## config.mk

```make
export PLATFORM = asap7
export DESIGN_NAME = matmul_sequencer
export DESIGN_NICKNAME = d
export VERILOG_FILES = /design/src/rtl/matmul_pkg.sv /design/src/rtl/matmul_sequencer_counter.sv /design/src/rtl/matmul_sequencer.sv
export SDC_FILE = /design/constraint.sdc
export NUM_CORES = 1
export LEC_CHECK = 0
export CAP_MARGIN = 20
export CORE_AREA = 0.5 0.5 7 7.2
export CORNER = TC
export CTS_BUF_LIST = BUFx2_ASAP7_75t_R
export CTS_CLUSTER_DIAMETER = 5
export DETAILED_ROUTE_END_ITERATION = 7
export DIE_AREA = 0 0 7.5 7.7
export DONT_BUFFER_PORTS = 1
export PLACE_DENSITY_LB_ADDON = 0.1
export RECOVER_POWER = 100
export SYNTH_ARGS = -nofsm -noshare
export SYNTH_HDL_FRONTEND = slang
export SYNTH_SLANG_ARGS = --single-unit
```

## constraint.sdc

```tcl
# times in ps, capacitances in fF
create_clock -name clk_i -period 240 [get_ports clk_i]
set_input_delay 12 -clock clk_i [delete_from_list [all_inputs] [get_ports clk_i]]
set_output_delay 12 -clock clk_i [all_outputs]
set_load 1 [all_outputs]
```

## src/rtl/matmul_pkg.sv

```systemverilog
// Shared types and helpers for the matrix-multiply control path: sequencer
// state encoding, operand-dimension derivation and the K clamp.
package matmul_pkg;

    typedef enum logic [2:0] {
        ST_IDLE  = 3'd0,
        ST_CLEAR = 3'd1,
        ST_FEED  = 3'd2,
        ST_DRAIN = 3'd3,
        ST_DONE  = 3'd4
    } state_e;

    function automatic int calc_max_dim(input int bus_width, input int data_width);
        return bus_width / data_width;
    endfunction

    function automatic int calc_dim_w(input int max_dim);
        return $clog2(max_dim) + 1;
    endfunction

    // Out-of-range K (zero or wider than the bus) falls back to the full bus.
    function automatic int clamp_dim(input int k, input int max_dim);
        return ((k <= 0) || (k > max_dim)) ? max_dim : k;
    endfunction

endpackage

```

## src/rtl/matmul_sequencer_counter.sv

```systemverilog
// Up-counter with clear priority and a terminal-count compare against a
// caller-supplied last value; shared by the FEED and DRAIN phases.
module seq_counter #(
    parameter int CNT_W = 4
) (
    input  logic             clk_i,
    input  logic             rst_ni,
    input  logic             clr_i,
    input  logic             en_i,
    input  logic [CNT_W-1:0] last_i,
    output logic [CNT_W-1:0] count_o,
    output logic             tc_o
);

    logic [CNT_W-1:0] count_reg;

    always_ff @(posedge clk_i or negedge rst_ni) begin
        if (!rst_ni) begin
            count_reg <= '0;
        end else if (clr_i) begin
            count_reg <= '0;
        end else if (en_i) begin
            count_reg <= count_reg + 1'b1;
        end
    end

    assign count_o = count_reg;
    assign tc_o    = (count_reg == last_i);

endmodule

```

## src/rtl/matmul_sequencer.sv

```systemverilog
// Control FSM for the matrix-multiply datapath: arbitrates host bank writes,
// clears accumulators, drives the skewed operand feed, drains the PEs, signals done.
module matmul_sequencer
    import matmul_pkg::*;
#(
    parameter int  DATA_WIDTH   = 32,
    parameter int  BUS_WIDTH    = 64,
    parameter int  DRAIN_CYCLES = 4,
    localparam int MAX_DIM      = calc_max_dim(BUS_WIDTH, DATA_WIDTH),
    localparam int DIM_W        = calc_dim_w(MAX_DIM),
    localparam int CNT_W        = $clog2(2 * MAX_DIM + DRAIN_CYCLES) + 1
) (
    input  logic             clk_i,
    input  logic             rst_ni,
    input  logic             start_i,
    input  logic             abort_i,
    input  logic [DIM_W-1:0] k_dim_i,
    input  logic             host_wr_req_i,
    output logic             host_wr_gnt_o,
    output logic             start_send_o,
    output logic [CNT_W-1:0] feed_idx_o,
    output logic             acc_clear_o,
    output logic             busy_o,
    output logic             done_o
);

    localparam logic [CNT_W-1:0] SKEW       = CNT_W'(MAX_DIM - 1);
    localparam logic [CNT_W-1:0] ONE        = CNT_W'(1);
    localparam logic [CNT_W-1:0] DRAIN_LAST = CNT_W'(DRAIN_CYCLES - 1);

    state_e           state_reg;
    logic [DIM_W-1:0] k_lat_reg;
    logic             busy_reg;
    logic             done_reg;
    logic             acc_clear_reg;
    logic             start_send_reg;

    logic             cnt_clr;
    logic             cnt_en;
    logic             cnt_tc;
    logic [CNT_W-1:0] cnt_last;
    logic [CNT_W-1:0] cnt_value;
    logic [CNT_W-1:0] feed_last;

    // The grant ignores the request itself: a waiting request just stays pending.
    logic unused_host_req;
    assign unused_host_req = host_wr_req_i;

    // Feed window spans K beats plus the MAX_DIM-1 beat skew of the array.
    assign feed_last = CNT_W'(k_lat_reg) + SKEW - ONE;

    always_comb begin
        cnt_clr  = 1'b1;
        cnt_en   = 1'b0;
        cnt_last = '0;
        case (state_reg)
            ST_FEED: begin
                cnt_last = feed_last;
                cnt_clr  = abort_i | cnt_tc;
                cnt_en   = 1'b1;
            end
            ST_DRAIN: begin
                cnt_last = DRAIN_LAST;
                cnt_clr  = abort_i | cnt_tc;
                cnt_en   = 1'b1;
            end
            default: ;
        endcase
    end

    seq_counter #(
        .CNT_W(CNT_W)
    ) u_counter (
        .clk_i  (clk_i),
        .rst_ni (rst_ni),
        .clr_i  (cnt_clr),
        .en_i   (cnt_en),
        .last_i (cnt_last),
        .count_o(cnt_value),
        .tc_o   (cnt_tc)
    );

    always_ff @(posedge clk_i or negedge rst_ni) begin
        if (!rst_ni) begin
            state_reg      <= ST_IDLE;
            k_lat_reg      <= '0;
            busy_reg       <= 1'b0;
            done_reg       <= 1'b0;
            acc_clear_reg  <= 1'b0;
            start_send_reg <= 1'b0;
        end else if (abort_i && (state_reg != ST_IDLE)) begin
            state_reg      <= ST_IDLE;
            busy_reg       <= 1'b0;
            done_reg       <= 1'b0;
            acc_clear_reg  <= 1'b0;
            start_send_reg <= 1'b0;
        end else begin
            case (state_reg)
                ST_IDLE: begin
                    if (start_i) begin
                        state_reg     <= ST_CLEAR;
                        k_lat_reg     <= DIM_W'(clamp_dim(int'(k_dim_i), MAX_DIM));
                        busy_reg      <= 1'b1;
                        acc_clear_reg <= 1'b1;
                    end
                end
                ST_CLEAR: begin
                    state_reg      <= ST_FEED;
                    acc_clear_reg  <= 1'b0;
                    start_send_reg <= 1'b1;
                end
                ST_FEED: begin
                    if (cnt_tc) begin
                        state_reg      <= ST_DRAIN;
                        start_send_reg <= 1'b0;
                    end
                end
                ST_DRAIN: begin
                    if (cnt_tc) begin
                        state_reg <= ST_DONE;
                        done_reg  <= 1'b1;
                    end
                end
                ST_DONE: begin
                    state_reg <= ST_IDLE;
                    done_reg  <= 1'b0;
                    busy_reg  <= 1'b0;
                end
                default: begin
                    state_reg      <= ST_IDLE;
                    busy_reg       <= 1'b0;
                    done_reg       <= 1'b0;
                    acc_clear_reg  <= 1'b0;
                    start_send_reg <= 1'b0;
                end
            endcase
        end
    end

    assign host_wr_gnt_o = (state_reg == ST_IDLE) & ~start_i;
    assign start_send_o  = start_send_reg;
    assign feed_idx_o    = (state_reg == ST_FEED) ? cnt_value : '0;
    assign acc_clear_o   = acc_clear_reg;
    assign busy_o        = busy_reg;
    assign done_o        = done_reg;

endmodule

```

**Yosys cells after proc, flatten, opt, wreduce, memory -nomap -nowiden**

Index checks and enable logic that the tools add are counted.

- Register bits: 13
- Output and inout port bits: 9
- Logic and storage cells: 67

- $add $sub $neg: 3
- $lt $le $gt $ge: 2
- Eq/ne operators: 12
- Multiplexer cells: 23
- Bitwise gates (word level): 4
- Reductions and logical operators: 16

Operators with widths:

| kind | number |
|---|---|
| $mux 3 | 4 |
| $mux 4 | 3 |
| $pmux 3 s4 | 1 |
| $reduce_or 3->1 | 4 |
| $mux 1 | 9 |
| $ne 3x3->1 const B | 3 |
| $ne 2x1->1 const B | 4 |
| $pmux 4 s2 | 1 |
| $reduce_and 2->1 | 4 |
| $eq 3x2->1 const B | 2 |
| $pmux 1 s2 | 3 |
| $reduce_and 3->1 | 2 |
| $add 4x1->4 const B | 1 |
| $eq 4x4->1 | 1 |
| $sub 3x1->4 const B | 1 |
| $add 2x1->3 const B | 1 |
| $eq 3x1->1 const B | 1 |
| $eq 3x3->1 const B | 1 |
| $logic_not 3->1 | 1 |
| $pmux 1 s3 | 1 |
| $reduce_bool 3->1 | 1 |
| $gt 2x2->1 const B | 1 |
| $le 2x1->1 const B | 1 |
| $mux 2 | 1 |
| 7 further kinds | 8 |

**Longest topological paths before layout**

- Depth after elaboration: 7
- Gate-level depth with buffers: 7
- Depth with buffers taken out: 5

**Cells and area by module**

From an unflattened synthesis, not the netlist that was laid out.

- Cells, all modules: 90
- Area total of the unflattened synthesis: 12.306 µm²

By module, submodules not included:

| module | times used | cells an instance | area each (µm²) |
|---|---|---|---|
| matmul_sequencer | 1 | 62 | 8.267 |
| seq_counter | 1 | 28 | 4.039 |

**Worst setup path after synthesis**

OpenSTA, ideal clock, no wires.

- Path type: register -> register
- Start point: reg state_reg[0]
- End point: reg state_reg[2]
- Arrival: 251.5 ps
- Required time: 221.2 ps
- Setup slack: -30.3 ps
- Cell stages (with the launch flop): 8
- Clock period less this slack: 270.3 ps
- Cell sequence: DFFASRHQNx1 -> BUFx6f -> AND2x4 -> OR4x1 -> AO221x1 -> BUFx6f -> OR5x1 -> INVx2

- Longest elaborated chain between the ends: 5
- Elaborated cells on any way between the ends: 14
- Classes of those cells: eq/ne (7); mux (3); reduce/logical (4)

Ends and longest elaborated chain:

| item | RTL line | text |
|---|---|---|
| from (decl) | matmul_sequencer.sv:31 | `state_e state_reg;` |
| from (signal assigned) | matmul_sequencer.sv:85 | `state_reg <= ST_IDLE;` |
| from (signal assigned) | matmul_sequencer.sv:92 | `state_reg <= ST_IDLE;` |
| from (signal assigned) | matmul_sequencer.sv:101 | `state_reg <= ST_CLEAR;` |
| $eq 3x2->1 | matmul_sequencer.sv:56, matmul_sequencer.sv:98 |  |
| $pmux 4 s2 | matmul_sequencer.sv:56 | `case (state_reg)` |
| $eq 4x4->1 | matmul_sequencer_counter.sv:28 | `assign tc_o = (count_reg == last_i);` |
| $ne 3x3->1 (no line) | n/a |  |
| $reduce_and 3->1 (no line) | n/a |  |

Parallel ways exist; a longest one is shown, timed or not.
A chain may end at the register's enable or synchronous reset.

**Worst setup path after layout**

- Start point: reg state_reg[0]
- End point: reg state_reg[0]

Same word-level chain as after synthesis.

==> flow_metrics.env <==
export IMPL_netlist_area_leader_share_pct=41.3
export IMPL_drt_initial_drc_count=24
export IMPL_r2r_start="state_reg[0]$_DFFE_PN0P_"
export IMPL_power_density_nw_per_um2=20800
export IMPL_wl_m3_um=106
export IMPL_synth_area_leaders="DFFASRHQNx1, AND3x1, INVx1"
export IMPL_relSlewSlack_pct=81.1
export IMPL_die_area_um2=57.8
export IMPL_slowest_stage="DFFASRHQNx1"
export IMPL_crit_arrival_ps=284
export IMPL_largest_reg_flops=4
export IMPL_cts_tree="built"
export IMPL_finalSetupViolCount=9
export IMPL_ir_worst_vdd_uv=2670
export IMPL_die_x_um=7.50
export IMPL_status="finished, violations left"
export IMPL_hpwlAfterDp_um=162
export IMPL_drive_gt1_share_pct=38.5
export IMPL_grt_max_degree=14
export IMPL_setup_worst_path_start="state_reg[0]$_DFFE_PN0P_"
export IMPL_tightest_slew_ps=60.6
export IMPL_vias=845
export IMPL_crit_buf_inv=2
export IMPL_htree_levels=1
export IMPL_die_h_um=7.70
export IMPL_grt_total_usage_pct=5.10
export IMPL_violations="negative setup slack"
export IMPL_clk_latency_ps=43
export IMPL_cts_sinks=13
export IMPL_clock_root_buffer="BUFx2"
export IMPL_dr_wl_m4_um=11
export IMPL_crit_path_end_kind="flip-flop"
export IMPL_grt_pass1_wl_um=360
export IMPL_place_congestion=0.485
export IMPL_reg2reg_to="state_reg[0]$_DFFE_PN0P_"
export IMPL_core_area_um2=41.6
export IMPL_crit_path_cell_trace="BUFx3, NAND2x1, AO31x2, AO221x1, BUFx6f, AND3x1, AO21x1"
export IMPL_synth_yosys_seq_area_share_pct=41.3
export IMPL_first_pass_iters=2
export IMPL_crit_type="flip-flop to flip-flop"
export IMPL_power_mw=0.332
export IMPL_postSynthAreaPerCell_um2=0.137
export IMPL_area_growth_pct=33.9
export IMPL_yosysUniqueCellTypes=28
export IMPL_fin_tns_setup_ps=-67.3
export IMPL_diodes=0
export IMPL_drc=0
export IMPL_critPathMaxFanout=6
export IMPL_cap_violations=0
export IMPL_cp_data_required_time_ps=267
export IMPL_fin_skew_ps=4.49
export IMPL_viasPerCell=4.97
export IMPL_rows=24
export IMPL_io_pins=16
export IMPL_initial_core_util_pct=28.6
export IMPL_endpoint="state_reg[0]$_DFFE_PN0P_"
export IMPL_leakagePower_nw=11.1
export IMPL_clkTransAtPathRegs_ps=27
export IMPL_maxSlewViolCount=0
export IMPL_path_delay_family="compound AO/OA/AOI/OAI gates"
export IMPL_ys_warn_count=1
export IMPL_hp_class="primary input to asynchronous set/reset pin"
export IMPL_cts_buffers=3
export IMPL_grt_overflow=0
export IMPL_hold_viol=0
export IMPL_netlist_area_um2=11.9
export IMPL_syn_inst=87
export IMPL_min_period_over_period_pct=107
export IMPL_reg2reg_slack_ps=-17
export IMPL_clockBufferDepth=2
export IMPL_ant_nets=0
export IMPL_fin_nets=130
export IMPL_startpoint_type="flip-flop"
export IMPL_ys_seq_elements=13
export IMPL_grt_pass1_vias=851
export IMPL_async_flop_share_pct=100
export IMPL_fin_crit_ps=257
export IMPL_slowest_delay_ps=74
export IMPL_max_freq_mhz=3890
export IMPL_synthFlopType="DFFASRHQNx1"
export IMPL_cp_depth=7
export IMPL_portBuffers=0
export IMPL_wl_per_cell_um=1.30
export IMPL_rsz0062_at_grt="true"
export IMPL_nFillCells=217
export IMPL_wl_m2_um=98
export IMPL_yosysTopAreaCell="DFFASRHQNx1"
export IMPL_fin_ws_ps=-17.2
export IMPL_ff2ff_path_depth=7
export IMPL_totalWireLength_um=221
export IMPL_dp_slack_ps=-20.2
-- where the power goes --
| group | internal, mW | switching, mW | leakage (nW) | total [mW] |
|---|---|---|---|---|
| combinational | 0.112 | 0.0892 | 8.77 | 0.201 |
| clock | 0.0169 | 0.0217 | 0.273 | 0.0387 |
| sequential | 0.0770 | 0.0145 | 2.07 | 0.0915 |
| total | 0.206 | 0.125 | 11.1 | 0.332 |
-- placed cells by master (no fill, tap or decap), drive strengths merged, types with 2 or more instances in the layout --
cell type  netlist  final
AND3             9      9
AND4             3      3
OR4              2      2
OAI21            2      2
AO31             2      2
NOR2             4      4
OR3              3      3
AOI21            3      3
OA21             4      4
NAND2            6      6
INV             14     14
AO21             3      3
TIEHI            1     13
DFFASRHQN       13     13
BUF              6     29
AND2             4      4
XOR2             2      2
-- synth_stat cells (2+ instances only) --
master       instances
AND4x1               3
AO21x1               3
INVx1               12
AND2x2               3
AND3x1               9
BUFx6f               2
OR4x1                2
NAND2x1              6
OA21x2               4
BUFx2                2
OR3x1                3
AOI21x1              3
XOR2x2               2
AO31x2               2
INVx2                2
NOR2x1               4
DFFASRHQNx1         13
OAI21x1              2
-- kinds of logic (layout without fill, tap and decap cells) --
kind of cell	after synthesis	after routing	synth area share [%]
and+or+nand+nor	33	33	25.6
buffers and inverters	20	43	10.8
AOI/OAI and AO/OA	18	18	19.3
DFF	13	13	41.3
xor gates and xnor gates	2	2	2.69
other	1	13	0.367
-- layout make-up --
class | count | area, µm² | share of cell area [%]
repair buffers | 25 | 2.23 | 14.0
clock buffers | 4 | 0.292 | 1.83
inverters | 14 | 0.642 | 4.02
tie cells | 13 | 0.569 | 3.56
flip-flops and latches | 13 | 4.93 | 30.9
well taps | 48 | 1.40 | 8.77
multi-input cells | 53 | 5.90 | 37.0
-- worst register-to-register path: cells and delay by family, from the launching register on --
family	cells	stage delay (ps)
AO/OA/AOI/OAI	3	77
buffers and inverters	2	55
flip-flops	1	74
AND/OR/NAND/NOR	2	37
-- metal layers --
layer,track usage [%],share of wire (%),up-vias
M1,-,-,347
M2,11.7,44,468
M3,9.74,48,25
M4,1.44,5.0,5
M5,1.86,1.8,0
M6,0,0,0
M7,0,0,-
-- what timing repair did --
action / 4_1_cts / 5_1_grt
resized for setup: 2 / 5
endpoints found under the hold margin: 21 / 1
endpoints found under the setup margin: 9 / 11
pin swaps: 6 / 2
setup buffers: 1 / 2
hold buffers: 9 / 1
-- stage by stage --
stage	util, %	area (µm²)	hold WS (ps)	instances
2_1_floorplan	-	12.5	-9.16	99
3_3_place_gp	34.8	14.5	-8.92	155
3_5_place_dp	34.8	14.5	-8.84	155
6_report	38.3	16.0	0.915	170
4_1_cts	37.4	15.6	1.69	168
5_1_grt	38.3	16.0	3.35	170
-- worst min path at each step --
stage / end / slack [ps] / depth (start not counted)
final: state_reg[1]$_DFFE_PN0P_ / 0.9 / 3
after global routing: busy_o$_DFFE_PN0P_ / 3 / 3
after CTS: acc_clear_o$_DFFE_PN0P_ / 2 / 3
after detailed placement: state_reg[1]$_DFFE_PN0P_ / -9 / 0
after global placement: state_reg[1]$_DFFE_PN0P_ / -9 / 0
after floorplan: acc_clear_o$_DFFE_PN0P_ / -9 / 0
(Power assumes the default switching activity.)
